### src/rtl/raster_pkg.sv
`default_nettype none
// ============================================================================
//  Module      : raster_pkg
//  Description : Shared widths, frame-sequencer state encoding and the packed
//                triangle-parameter record used by the geometry path.
//  Contents    : ANGLE_W / AX_W / AY_W / DELTA_W / DEPTH_W  field widths
//                ST_*                                       FSM state codes
//                tri_params                                 ax..cz record
//  Revision    : 1.0  initial release
// ============================================================================
package raster_pkg;

    localparam int ANGLE_W = 9;   // rotation angle, 0..359 fits in 9 bits
    localparam int AX_W    = 9;   // vertex A x coordinate
    localparam int AY_W    = 7;   // vertex A y coordinate
    localparam int DELTA_W = 8;   // edge deltas
    localparam int DEPTH_W = 7;   // vertex depths

    localparam int STATE_W = 3;

    localparam logic [STATE_W-1:0] ST_IDLE      = 3'd0;
    localparam logic [STATE_W-1:0] ST_ADVANCE   = 3'd1;
    localparam logic [STATE_W-1:0] ST_SETTLE    = 3'd2;
    localparam logic [STATE_W-1:0] ST_START     = 3'd3;
    localparam logic [STATE_W-1:0] ST_WAIT_DONE = 3'd4;
    localparam logic [STATE_W-1:0] ST_READY     = 3'd5;

    // Field order is the concatenation order {ax, ay, abx, aby, acx, acy, bz, cz}.
    typedef struct packed {
        logic        [AX_W-1:0]    ax;
        logic        [AY_W-1:0]    ay;
        logic signed [DELTA_W-1:0] abx;
        logic        [DELTA_W-1:0] aby;
        logic signed [DELTA_W-1:0] acx;
        logic        [DELTA_W-1:0] acy;
        logic        [DEPTH_W-1:0] bz;
        logic        [DEPTH_W-1:0] cz;
    } tri_params;

endpackage
`default_nettype wire

### src/rtl/angle_stepper.sv
`default_nettype none
// ============================================================================
//  Module      : angle_stepper
//  Description : Rotation angle register with modular increment, a frame
//                divider and a single-shot step latch used while paused.
//  Ports       : clk_pix   in   pixel clock
//                resetn    in   asynchronous active-low reset
//                advance   in   one-cycle strobe, once per frame
//                pause     in   level, freezes divider-driven advances
//                step      in   one-cycle pulse, one advance while paused
//                angle     out  current angle, 0..ANGLE_MAX-1
//  Revision    : 1.0  initial release
// ============================================================================
module angle_stepper
    import raster_pkg::*;
#(
    parameter int ANGLE_MAX  = 360,
    parameter int ANGLE_STEP = 1,
    parameter int FRAME_DIV  = 1
) (
    input  logic               clk_pix,
    input  logic               resetn,
    input  logic               advance,
    input  logic               pause,
    input  logic               step,
    output logic [ANGLE_W-1:0] angle
);

    localparam int DIV_W = (FRAME_DIV > 1) ? $clog2(FRAME_DIV) : 1;
    localparam logic [DIV_W-1:0]   DIV_LAST = DIV_W'(FRAME_DIV - 1);
    localparam logic [ANGLE_W:0]   STEP_EXT = (ANGLE_W + 1)'(ANGLE_STEP);
    localparam logic [ANGLE_W:0]   MAX_EXT  = (ANGLE_W + 1)'(ANGLE_MAX);

    logic [DIV_W-1:0]   div_cnt;
    logic               step_pending;
    logic               div_due;
    logic               do_step;
    logic [ANGLE_W:0]   angle_sum;
    logic [ANGLE_W-1:0] angle_next;

    // One extra bit on the sum so the wrap test cannot overflow.
    assign angle_sum  = {1'b0, angle} + STEP_EXT;
    assign angle_next = (angle_sum >= MAX_EXT) ? ANGLE_W'(angle_sum - MAX_EXT)
                                               : ANGLE_W'(angle_sum);

    assign div_due = (div_cnt == DIV_LAST);

    // While paused the divider keeps counting but only a latched step moves
    // the angle; a step and a due divider in the same frame give one advance.
    assign do_step = advance & (pause ? step_pending : div_due);

    always_ff @(posedge clk_pix or negedge resetn) begin
        if (!resetn) begin
            div_cnt      <= '0;
            step_pending <= 1'b0;
            angle        <= '0;
        end else begin
            if (advance) begin
                div_cnt <= div_due ? '0 : div_cnt + 1'b1;
            end
            if (do_step) begin
                angle <= angle_next;
            end
            // A fresh pulse wins over consumption so it is never dropped.
            if (pause && step) begin
                step_pending <= 1'b1;
            end else if (advance && pause && step_pending) begin
                step_pending <= 1'b0;
            end
        end
    end

endmodule
`default_nettype wire

### src/rtl/frame_sequencer.sv
`default_nettype none
// ============================================================================
//  Module      : frame_sequencer
//  Description : Per-frame geometry scheduler. Advances the rotation angle in
//                vertical blanking, runs one start/done transaction with the
//                vertex stage, captures its results into a shadow set and
//                publishes them to the rasterizer at frame start.
//  Ports       : clk_pix, resetn           clock, async active-low reset
//                vblank_start, frame_start timing pulses from the video timer
//                pause, step               angle freeze / single step
//                angle                     angle to the cos/bz/cz ROMs
//                vs_start, vs_done         vertex-stage handshake
//                in_ax .. in_cz            vertex-stage and ROM results
//                ax .. cz                  active set to the rasterizer
//                busy                      high outside IDLE
//                overrun                   sticky: frame started before done
//                frame_count               completed swaps, wraps at 16 bits
//  Revision    : 1.0  initial release
// ============================================================================
module frame_sequencer
    import raster_pkg::*;
#(
    parameter int ANGLE_MAX  = 360,
    parameter int ANGLE_STEP = 1,
    parameter int FRAME_DIV  = 1
) (
    input  logic                      clk_pix,
    input  logic                      resetn,
    input  logic                      vblank_start,
    input  logic                      frame_start,
    input  logic                      pause,
    input  logic                      step,
    output logic [ANGLE_W-1:0]        angle,
    output logic                      vs_start,
    input  logic                      vs_done,
    input  logic [AX_W-1:0]           in_ax,
    input  logic [AY_W-1:0]           in_ay,
    input  logic signed [DELTA_W-1:0] in_abx,
    input  logic [DELTA_W-1:0]        in_aby,
    input  logic signed [DELTA_W-1:0] in_acx,
    input  logic [DELTA_W-1:0]        in_acy,
    input  logic [DEPTH_W-1:0]        in_bz,
    input  logic [DEPTH_W-1:0]        in_cz,
    output logic [AX_W-1:0]           ax,
    output logic [AY_W-1:0]           ay,
    output logic signed [DELTA_W-1:0] abx,
    output logic [DELTA_W-1:0]        aby,
    output logic signed [DELTA_W-1:0] acx,
    output logic [DELTA_W-1:0]        acy,
    output logic [DEPTH_W-1:0]        bz,
    output logic [DEPTH_W-1:0]        cz,
    output logic                      busy,
    output logic                      overrun,
    output logic [15:0]               frame_count
);

    logic [STATE_W-1:0] state;
    logic [STATE_W-1:0] state_next;

    logic advance;
    logic capture;
    logic swap;
    logic overrun_set;

    tri_params shadow_set;
    tri_params active_set;
    tri_params in_set;

    assign in_set = '{ax: in_ax, ay: in_ay, abx: in_abx, aby: in_aby,
                      acx: in_acx, acy: in_acy, bz: in_bz, cz: in_cz};

    angle_stepper #(
        .ANGLE_MAX  (ANGLE_MAX),
        .ANGLE_STEP (ANGLE_STEP),
        .FRAME_DIV  (FRAME_DIV)
    ) u_angle_stepper (
        .clk_pix (clk_pix),
        .resetn  (resetn),
        .advance (advance),
        .pause   (pause),
        .step    (step),
        .angle   (angle)
    );

    // ------------------------------------------------------------------
    // State register
    // ------------------------------------------------------------------
    always_ff @(posedge clk_pix or negedge resetn) begin
        if (!resetn) begin
            state <= ST_IDLE;
        end else begin
            state <= state_next;
        end
    end

    // ------------------------------------------------------------------
    // Next-state logic
    // ------------------------------------------------------------------
    always_comb begin
        state_next = state;
        case (state)
            ST_IDLE: begin
                if (vblank_start) begin
                    state_next = ST_ADVANCE;
                end
            end
            ST_ADVANCE: state_next = ST_SETTLE;
            ST_SETTLE:  state_next = ST_START;
            ST_START:   state_next = ST_WAIT_DONE;
            ST_WAIT_DONE: begin
                // Completion wins a tie with frame_start; the swap then
                // slips to the following frame instead of flagging overrun.
                if (vs_done) begin
                    state_next = ST_READY;
                end else if (frame_start) begin
                    state_next = ST_IDLE;
                end
            end
            ST_READY: begin
                if (frame_start) begin
                    state_next = ST_IDLE;
                end
            end
            default: state_next = ST_IDLE;
        endcase
    end

    // ------------------------------------------------------------------
    // Output decode (Moore outputs plus datapath strobes)
    // ------------------------------------------------------------------
    always_comb begin
        vs_start    = 1'b0;
        busy        = 1'b1;
        advance     = 1'b0;
        capture     = 1'b0;
        swap        = 1'b0;
        overrun_set = 1'b0;
        case (state)
            ST_IDLE:      busy     = 1'b0;
            ST_ADVANCE:   advance  = 1'b1;
            ST_START:     vs_start = 1'b1;
            ST_WAIT_DONE: begin
                capture     = vs_done;
                overrun_set = frame_start & ~vs_done;
            end
            ST_READY:     swap     = frame_start;
            default:      busy     = 1'b1;
        endcase
    end

    // ------------------------------------------------------------------
    // Shadow / active geometry and status
    // ------------------------------------------------------------------
    always_ff @(posedge clk_pix or negedge resetn) begin
        if (!resetn) begin
            shadow_set  <= '0;
            active_set  <= '0;
            frame_count <= '0;
            overrun     <= 1'b0;
        end else begin
            if (capture) begin
                shadow_set <= in_set;
            end
            if (swap) begin
                active_set  <= shadow_set;
                frame_count <= frame_count + 16'd1;
            end
            if (overrun_set) begin
                overrun <= 1'b1;
            end
        end
    end

    assign ax  = active_set.ax;
    assign ay  = active_set.ay;
    assign abx = active_set.abx;
    assign aby = active_set.aby;
    assign acx = active_set.acx;
    assign acy = active_set.acy;
    assign bz  = active_set.bz;
    assign cz  = active_set.cz;

endmodule
`default_nettype wire

### config.mk
export PLATFORM = asap7
export DESIGN_NAME = frame_sequencer
export DESIGN_NICKNAME = d
export VERILOG_FILES = /design/src/rtl/raster_pkg.sv /design/src/rtl/angle_stepper.sv /design/src/rtl/frame_sequencer.sv
export SDC_FILE = /design/constraint.sdc
export NUM_CORES = 1
export LEC_CHECK = 0
export BUFFER_PORTS_ARGS = -buffer_cell BUFx2_ASAP7_75t_R
export CELL_PAD_IN_SITES_DETAIL_PLACEMENT = 1
export CELL_PAD_IN_SITES_GLOBAL_PLACEMENT = 1
export CORE_UTILIZATION = 45
export CORNER = BC
export DETAILED_ROUTE_END_ITERATION = 10
export GPL_ROUTABILITY_DRIVEN = 0
export MAX_ROUTING_LAYER = M5
export PLACE_DENSITY_LB_ADDON = 0.3
export SLEW_MARGIN = 20
export SYNTH_ARGS = -nofsm -noshare
export SYNTH_HDL_FRONTEND = slang
export SYNTH_SLANG_ARGS = --single-unit
export TNS_END_PERCENT = 1
### constraint.sdc
# times in ps, capacitances in fF
create_clock -name clk_pix -period 240 [get_ports clk_pix]
set_clock_uncertainty 10 [all_clocks]
set_input_delay 48 -clock clk_pix [delete_from_list [all_inputs] [get_ports clk_pix]]
set_output_delay 48 -clock clk_pix [all_outputs]
set_load 3 [all_outputs]
==> results.toml, run 1 <==
[floorplan]
die_h_um = 16.8
die_w_um = 16.8
num_rows = 54
die_area_um2 = 283
pin_count = 159
core_um2 = 216
initial_utilization_pct = 45.9

[clock_tree]
cts_tree = "built"
clockRootBuffer = "BUFx4"
cts-buffers-inserted = 17
insertion_delay_ps = 62
cts.sinks = 154
clockBufferDepth = 2
clk_pin_slew_worst_paths_ps = 14
h-tree-depth = 4

[timing]
fin_crit_ps = 235
setup_tns_ps = 0
finalSetupViolCount = 0
hold_viol = 0
fin_crit_sh_pct = 97.9
rsz0062_at_grt = "yes"
relSlewSlack_pct = 79.5
slew_violations = 0
hold_slack_ps = 4.42
worstMarginPinSlew_ps = 65.5
fmax_mhz = 4260

[pwr]
p_sw_share_pct = 35.2
power_density_nw_per_um2 = 35100
leakage_nw = 65.4
ir_worst_vdd_mv = 9.45
p_int_mw = 3.10
finalPower_mw = 4.79
combPwrFrac_pct = 39.4
clockPowerShare_pct = 19.7
p_seq_share_pct = 40.9
power.switching_mw = 1.69

[synth]
synth.distinct_cells = 29
ys.flop_type = "DFFASRHQNx1"
async_flop_share_pct = 100
syn-instance-count = 630
synthTopCellsByArea = "DFFASRHQNx1 (59%), OA21x2 (6.7%), AO21x1 (6.2%)"
ys_seq_area_share_pct = 58.9
synth-seq-cells = 154
synth_warnings = 1
synth.largest_area_cell = "DFFASRHQNx1"
avgSynthCellArea_um2 = 0.157
synth_top_area_share_pct = 58.9
synth_area_um2 = 99.0

[layout]
fin_cells = 1202
fin_nets = 1150
fill_cells = 1588
drive_gt1_share_pct = 41.0
antenna_cells = 0
area_growth_syn_to_layout_pct = 37.6

[place]
dp.cells = 1037
dp.final_hpwl_mm = 1.43
port_buffers = 158

[status]
status = "finished clean"

[critical_path]
path_class = "reg -> out"
worstPathRequired_ps = 182
path_cells = "BUFx3 -> INVx2 -> AND3x1 -> BUFx2"
worstPathMaxFanout = 4
arrival_ps = 177
cpLargestDelayFamily = "buffers and inverters"
slowest_delay_ps = 45
cp.depth = 4
critPathBufInv = 3
r2r_cells = 6
endpoint_kind = "output port"
critPathLaunchType = "flop"
slowest_stage = "DFFASRHQNx1"

[grt]
grt_max_degree = 37
track_usage_pct = 12.3
overflow = 0
grt_pass1_vias = 7179
grt_pass1_wl_mm = 3.47

[route]
drt_iter0_markers = 132
antenna_left = 0
drc = 0
firstDrtPassIters = 3
vias = 7145
wl_mm = 2.18
post_drt_via_cell_ratio = 5.94
wire_per_inst_um = 1.81

[flow_run]
drv_cap = 0

[worst_hold_path]
hold_path.class = "in -> async"
==> tightest hold or removal path, stage by stage <==
cell,delay (ps)
BUFx2,10
BUFx2,12
BUFx3,23
==> layout by cell type, fill, tap and decap left out, types with 4 or more instances in the layout <==
cell,synthesis,final
DFFASRHQNx1,154,154
INVx1,93,92
XNOR2x1,7,7
TIEHIx1,1,154
CKINVDCx6p67,0,4
NAND2x1,67,67
AND2x2,7,6
OR5x1,7,7
XNOR2x2,13,13
AO21x1,70,70
INVx5,0,8
BUFx6f,2,9
BUFx3,1,19
BUFx10,0,16
AOI21x1,4,4
OA21x2,65,65
BUFx2,34,288
OR4x1,5,5
NOR2x1,68,68
OR3x1,8,8
AND3x1,6,5
==> metal layers <==
layer  vias up  routed length (um)  track usage, %
M1        2709                   -               -
M3         403                1130            19.9
M2        3928                 783            20.2
M6           0                   0               -
M7           -                   0               -
M5           0                  92            3.31
M4         105                 176            2.77
==> cell type report <==
type                       instances  area, um2  area share [%]
inverter                          94       4.17            3.06
timing repair buffer             316       24.0            17.6
multi-input combinational        344       33.8            24.8
clock inverter                    13       2.30            1.69
tie                              154       6.74            4.94
tap                              108       3.15            2.31
sequential                       154       58.4            42.8
clock buffer                      19       3.83            2.81
==> final timing paths <==
| check | to | from | slack (ps) |
|---|---|---|---|
| min in group clk_pix | shadow_set[29] | in_acx[7] | 5 |
| min reg2reg | overrun | overrun | 30 |
| max in group asynchronous | ay[2] | resetn | 155 |
| max | vs_start | state[0] | 5 |
| min | shadow_set[1] | resetn | 4 |
| max reg2reg | frame_count[15] | state[1] | 14 |
==> cells by family (layout without fill, tap and decap cells) <==
group                  after synthesis  in the layout  synth area share, %
AND/OR/NAND/NOR                    177            177                 16.2
buffers and inverters              131            442                 7.08
XOR/XNOR                            21             21                 3.50
flip-flops                         154            154                 58.9
AO/OA/AOI/OAI                      146            146                 14.2
other                                1            154               0.0442
==> registers in the layout, indices dropped and copies added, names as in the netlist <==
register,count
abx,8
ax,9
ay,7
acy,8
bz,7
acx,8
u_angle_stepper.step_pending,1
cz,7
frame_count,16
aby,8
shadow_set,62
overrun,1
state,3
u_angle_stepper.angle,9
==> power by group through the flow <==
stage / clock, mW / sequential, mW / combinational, mW
5_1_grt: 0.981 / 1.99 / 1.97
2_1_floorplan: 0 / 1.93 / 1.39
3_5_place_dp: 0 / 1.98 / 1.82
6_report: 0.943 / 1.96 / 1.89
3_3_place_gp: 0 / 1.97 / 1.80
4_1_cts: 0.951 / 1.96 / 1.88
==> synth_stat cells (4+ instances only) <==
cell type	instances
NAND2x1	67
OR3x1	8
NOR2x1	68
OR4x1	5
DFFASRHQNx1	154
AND3x1	6
INVx1	93
OR5x1	7
AND2x2	7
XNOR2x1	7
AO21x1	70
BUFx2	34
OA21x2	65
XNOR2x2	13
AOI21x1	4
==> timing repair <==
| item | CTS | global route |
|---|---|---|
| hold endpoints to repair | 95 | 10 |
| endpoints found under the setup margin | 1 | 2 |
| setup buffers | 1 | 0 |
| pin swaps | 0 | 1 |
| hold buffers | 122 | 10 |
| resized for setup | 0 | 2 |
==> metrics by stage <==
| step | util, % | cell area, um2 | setup slack [ps] |
|---|---|---|---|
| after floorplan | - | 106 | 17.9 |
| after global placement | 55.8 | 120 | 3.31 |
| after detailed placement | 55.8 | 120 | 0.434 |
| after CTS | 62.8 | 136 | 2.35 |
| after global routing | 63.2 | 136 | -0.427 |
| final | 63.2 | 136 | 5.03 |
Power figures use the tool's default switching activity.
==> inputs of run 2 (changes only) <==
--- a/config.mk
+++ b/config.mk
@@ -8,7 +8,7 @@
 export BUFFER_PORTS_ARGS = -buffer_cell BUFx2_ASAP7_75t_R
 export CELL_PAD_IN_SITES_DETAIL_PLACEMENT = 1
 export CELL_PAD_IN_SITES_GLOBAL_PLACEMENT = 1
-export CORE_UTILIZATION = 45
+export CORE_UTILIZATION = 44
 export CORNER = BC
 export DETAILED_ROUTE_END_ITERATION = 10
 export GPL_ROUTABILITY_DRIVEN = 0
==> run 2 against run 1 <==
Effect of this change: die area increased by 2.0%; via count about the same; fmax increased by 0.47%; clock power decreased by 7.4%; critical endpoint unchanged; global-route usage decreased by 0.063 points; core utilization decreased by 2.4 points; routed wire length decreased by 0.87%; highest routed layer unchanged.
==> results.toml, run 2 (same netlist as run 1, synthesis figures left out) <==
[status]
status = "finished clean"

[pwr]
p_int_mw = 3.09
power.switching_mw = 1.64
p_sw_share_pct = 34.6
ir_worst_vdd_mv = 9.47
clockPowerShare_pct = 18.5
p_seq_share_pct = 41.5
leakage_nw = 65.2
combPwrFrac_pct = 40.0
power_density_nw_per_um2 = 35000

[floorplan]
pin_count = 159
die_area_um2 = 289
core_um2 = 222
die_w_um = 17.0
num_rows = 55
initial_utilization_pct = 44.6
die_h_um = 17.0

[critical_path]
critPathLaunchType = "flop"
path_class = "reg -> out"
ff2ff_setup_slack_ps = 10
worstPathMaxFanout = 4
arrival_ps = 176
path_cells = "INVx1 -> AND3x1 -> BUFx2"
endpoint_kind = "output port"
slowest_delay_ps = 50
slowest_stage = "DFFASRHQNx1"
cpLargestDelayFamily = "flip-flops"
worstPathRequired_ps = 182
critPathBufInv = 2

[grt]
track_usage_pct = 12.2
grt_max_degree = 38
top_usage_layer = "M3"
m4_usage_pct = 3.44
grt_pass1_wl_mm = 3.48
grt_pass1_vias = 7116
overflow = 0
use_m2_pct = 19.3
m3_usage_pct = 20.2

[timing]
worstMarginPinSlew_ps = 78.5
finalWorstSetupSlack_ps = 6.14
slew_violations = 0
fin_crit_sh_pct = 97.4
hold_slack_ps = 1.94
setup_tns_ps = 0
finalSetupViolCount = 0
fmax_mhz = 4280
fin_crit_ps = 234
hold_viol = 0
relSlewSlack_pct = 75.5

[layout]
largest_register_ffs = 62
drive_gt1_share_pct = 40.6
antenna_cells = 0
final_common_cell = "BUFx2"
reg.largest.list = "shadow_set: 62 flops, frame_count: 16 flops"
area_growth_syn_to_layout_pct = 36.2
mostFrequentLayoutCells = "BUFx2 (283), DFFASRHQNx1 (154), TIEHIx1 (154)"
largest_register = "shadow_set"
fin_nets = 1146
stdcell_area_um2 = 135

[route]
wl_mm = 2.16
antenna_left = 0
drt_iter0_markers = 123
wirelength_m2_um = 751
firstDrtPassIters = 4
wire_per_inst_um = 1.80
drc = 0
wl_m4_um = 190
vias = 7140
post_drt_via_cell_ratio = 5.95
dr_wl_m3_mm = 1.13

[clock_tree]
cts.sinks = 154
ctsResizeCount = 0
h-tree-depth = 4
cts_tree = "built"
clockRootBuffer = "BUFx4"
insertion_delay_ps = 63
clockBufferDepth = 2
clk_pin_slew_worst_paths_ps = 13
cts-buffers-inserted = 17

[place]
dpl_worst_slack_ps = 2.38
dp.final_hpwl_mm = 1.43
port_buffers = 158
dpl-instance-area_um2 = 121

[worst_hold_path]
hold_path.class = "in -> reg"

[flow_run]
drv_cap = 0
## run 2: per-layer routing
metal  up-vias  share of wire (%)
M1        2701                  -
M2        3923                 35
M3         399                 52
M4         117                8.8
M5           0                4.1
M6           0                  0
M7           -                  0
## run 2: final cells by class
cell class | instances | area [um2]
Fill cell | 1650 | 87.2
Sequential cell | 154 | 58.4
Multi-Input combinational cell | 344 | 33.8
Timing Repair Buffer | 312 | 23.8
Tie cell | 154 | 6.74
Inverter | 94 | 4.16
Clock buffer | 21 | 3.86
Tap cell | 110 | 3.21
Clock inverter | 11 | 1.04
## run 2: metrics by stage
stage | power, mW | cells | util (%)
global route | 4.88 | 1200 | 60.7
finish | 4.72 | 1200 | 60.7
CTS | 4.71 | 1189 | 60.4
detailed placement | 3.80 | 1040 | 54.3
floorplan | 3.32 | 783 | -
global placement | 3.77 | 1040 | 54.3
## run 2: final timing paths
| kind | startpoint | to | depth (start not counted) |
|---|---|---|---|
| min reg2reg | overrun | overrun | 1 |
| min | in_bz[4] | shadow_set[11] | 3 |
| max reg2reg | state[1] | frame_count[15] | 7 |
| min in group asynchronous | resetn | shadow_set[49] | 3 |
| max in group asynchronous | resetn | shadow_set[56] | 3 |
| max | state[0] | vs_start | 3 |
## run 2: tightest hold or removal path: cells and delay by family
family / cells / cell delay (ps)
AOI/OAI and AO/OA: 1 / 14
buffers and inverters: 2 / 23
## run 2: repair_timing
action,in CTS,in global routing
hold buffers,117,7
setup endpoints to repair,0,2
setup buffers,0,4
endpoints found under the hold margin,86,7
## run 2: power groups by stage
| stage | combinational [mW] | sequential (mW) | clock [mW] |
|---|---|---|---|
| global placement | 1.80 | 1.97 | 0 |
| detailed placement | 1.82 | 1.98 | 0 |
| finish | 1.89 | 1.96 | 0.873 |
| global route | 1.98 | 1.98 | 0.912 |
| CTS | 1.87 | 1.96 | 0.882 |
| floorplan | 1.39 | 1.93 | 0 |
==> inputs of run 3 (changes only) <==
--- a/config.mk
+++ b/config.mk
@@ -13,7 +13,7 @@
 export DETAILED_ROUTE_END_ITERATION = 10
 export GPL_ROUTABILITY_DRIVEN = 0
 export MAX_ROUTING_LAYER = M5
-export PLACE_DENSITY_LB_ADDON = 0.3
+export PLACE_DENSITY = 0.83
 export SLEW_MARGIN = 20
 export SYNTH_ARGS = -nofsm -noshare
 export SYNTH_HDL_FRONTEND = slang
==> run 3 against run 2 <==
Effect of this change: the run now ends with negative hold slack unresolved; first-iteration DRC count increased by 15%; worst hold slack got worse by 3.5 ps; critical path depth increased by 4; highest routed layer unchanged.
==> results.toml, run 3 (same netlist as run 1, synthesis figures left out) <==
[status]
status = "finished, violations left"
violations = "negative hold slack"

[layout]
fin_cells = 1194
area_growth_syn_to_layout_pct = 36.6
fin_nets = 1141
mostFrequentLayoutCells = "BUFx2 (281), DFFASRHQNx1 (154), TIEHIx1 (154)"
antenna_cells = 0
drive_gt1_share_pct = 40.5
largest_register_ffs = 62
reg.largest.list = "shadow_set: 62 flops, frame_count: 16 flops"
final_common_cell = "BUFx2"
largest_register = "shadow_set"

[floorplan]
initial_utilization_pct = 44.6
num_rows = 55
die_area_um2 = 289
pin_count = 159
die_w_um = 17.0
die_h_um = 17.0
core_um2 = 222

[clock_tree]
h-tree-depth = 4
clockRootBuffer = "BUFx4"
clockBufferDepth = 2
cts.sinks = 154
insertion_delay_ps = 65
cts-buffers-inserted = 17
cts_tree = "built"
clk_pin_slew_worst_paths_ps = 16

[route]
drt_iter0_markers = 142
post_drt_via_cell_ratio = 6.05
wl_mm = 2.27
wire_per_inst_um = 1.90
antenna_left = 0
drc = 0
vias = 7226
firstDrtPassIters = 3

[grt]
grt_pass1_wl_mm = 3.56
overflow = 0
grt_pass1_vias = 7218
grt_max_degree = 43
track_usage_pct = 12.5

[critical_path]
arrival_ps = 274
worstPathMaxFanout = 10
worstPathRequired_ps = 278
path_class = "reg -> reg"
slowest_delay_ps = 44
endpoint_kind = "flop"
critPathMostFrequentCell = "OR5x1"
slowest_stage = "DFFASRHQNx1"
critPathLaunchType = "flop"
path_cells = "BUFx3 -> INVx4 -> OR4x2 -> OR5x1 -> BUFx6f -> OR5x1 -> XNOR2x1"

[timing]
relSlewSlack_pct = 52.9
hold_slack_ps = -1.55
hold_viol = 1
slew_violations = 0
fin_crit_ps = 236
fin_crit_sh_pct = 98.3
rsz0062_at_grt = "no"
finalSetupViolCount = 0
worstMarginPinSlew_ps = 151
setup_tns_ps = 0
fmax_mhz = 4240

[pwr]
leakage_nw = 65.0
power_density_nw_per_um2 = 35100
ir_worst_vdd_mv = 9.31

[place]
dp.final_hpwl_mm = 1.45
port_buffers = 158
dp.cells = 1036

[flow_run]
drv_cap = 0

[worst_hold_path]
hold_path.class = "in -> async"
-- run 3: path summary, 6_finish.rpt --
path                       startpoint                        to  slack [ps]  cells past startpoint
min reg2reg                   overrun                   overrun          30                      1
max                          state[1]           frame_count[15]           4                      7
min                            resetn  u_angle_stepper.angle[8]          -2                      3
max reg2reg                  state[1]           frame_count[15]           4                      7
max in group asynchronous      resetn            shadow_set[27]         125                      4
min in group clk_pix        in_aby[0]            shadow_set[30]           2                      3
-- run 3: cell type report --
type | count | area [um2]
clock buffers | 20 | 3.85
clock inverters | 11 | 1.46
fillers | 1622 | 86.8
inverters | 94 | 4.17
multi-input cells | 344 | 33.9
flip-flops and latches | 154 | 58.4
well taps | 110 | 3.21
tie cells | 154 | 6.74
repair buffers | 307 | 23.6
-- run 3: where the power goes --
| group | leakage (nW) | switching [mW] | total [mW] | internal, mW |
|---|---|---|---|---|
| sequential | 18.2 | 0.305 | 1.96 | 1.65 |
| combinational | 42.4 | 0.943 | 1.91 | 0.965 |
| clock | 4.44 | 0.408 | 0.885 | 0.477 |
| total | 65.0 | 1.66 | 4.75 | 3.09 |
-- run 3: what timing repair did --
item | in CTS | in global routing
setup buffers | 2 | 1
endpoints found under the hold margin | 101 | 11
pin swaps | 0 | 1
hold buffers | 113 | 11
setup endpoints to repair | 1 | 2
gates resized for setup | 0 | 3
-- run 3: per-layer routing --
metal | global-route usage [%] | routed length (um)
M2 | 20.1 | 788
M3 | 20.8 | 1200
M4 | 3.40 | 199
M5 | 2.62 | 89
M6 | - | 0
M7 | - | 0
-- run 3: through the flow --
stage,worst slack (ps),utilization (%),area [um2],total power [mW]
2_1_floorplan,17.9,-,106,3.32
3_3_place_gp,3.75,54.3,121,3.77
3_5_place_dp,1.90,54.3,121,3.80
4_1_cts,2.70,60.4,134,4.74
5_1_grt,0.328,60.9,135,4.90
6_report,3.99,60.9,135,4.75
-- run 3: critical path: cells and delay by family, from the launching register on --
family,cells,cell delay (ps)
xor+xnor,1,10
buf+inv,3,41
flops,1,44
simple gates,3,112
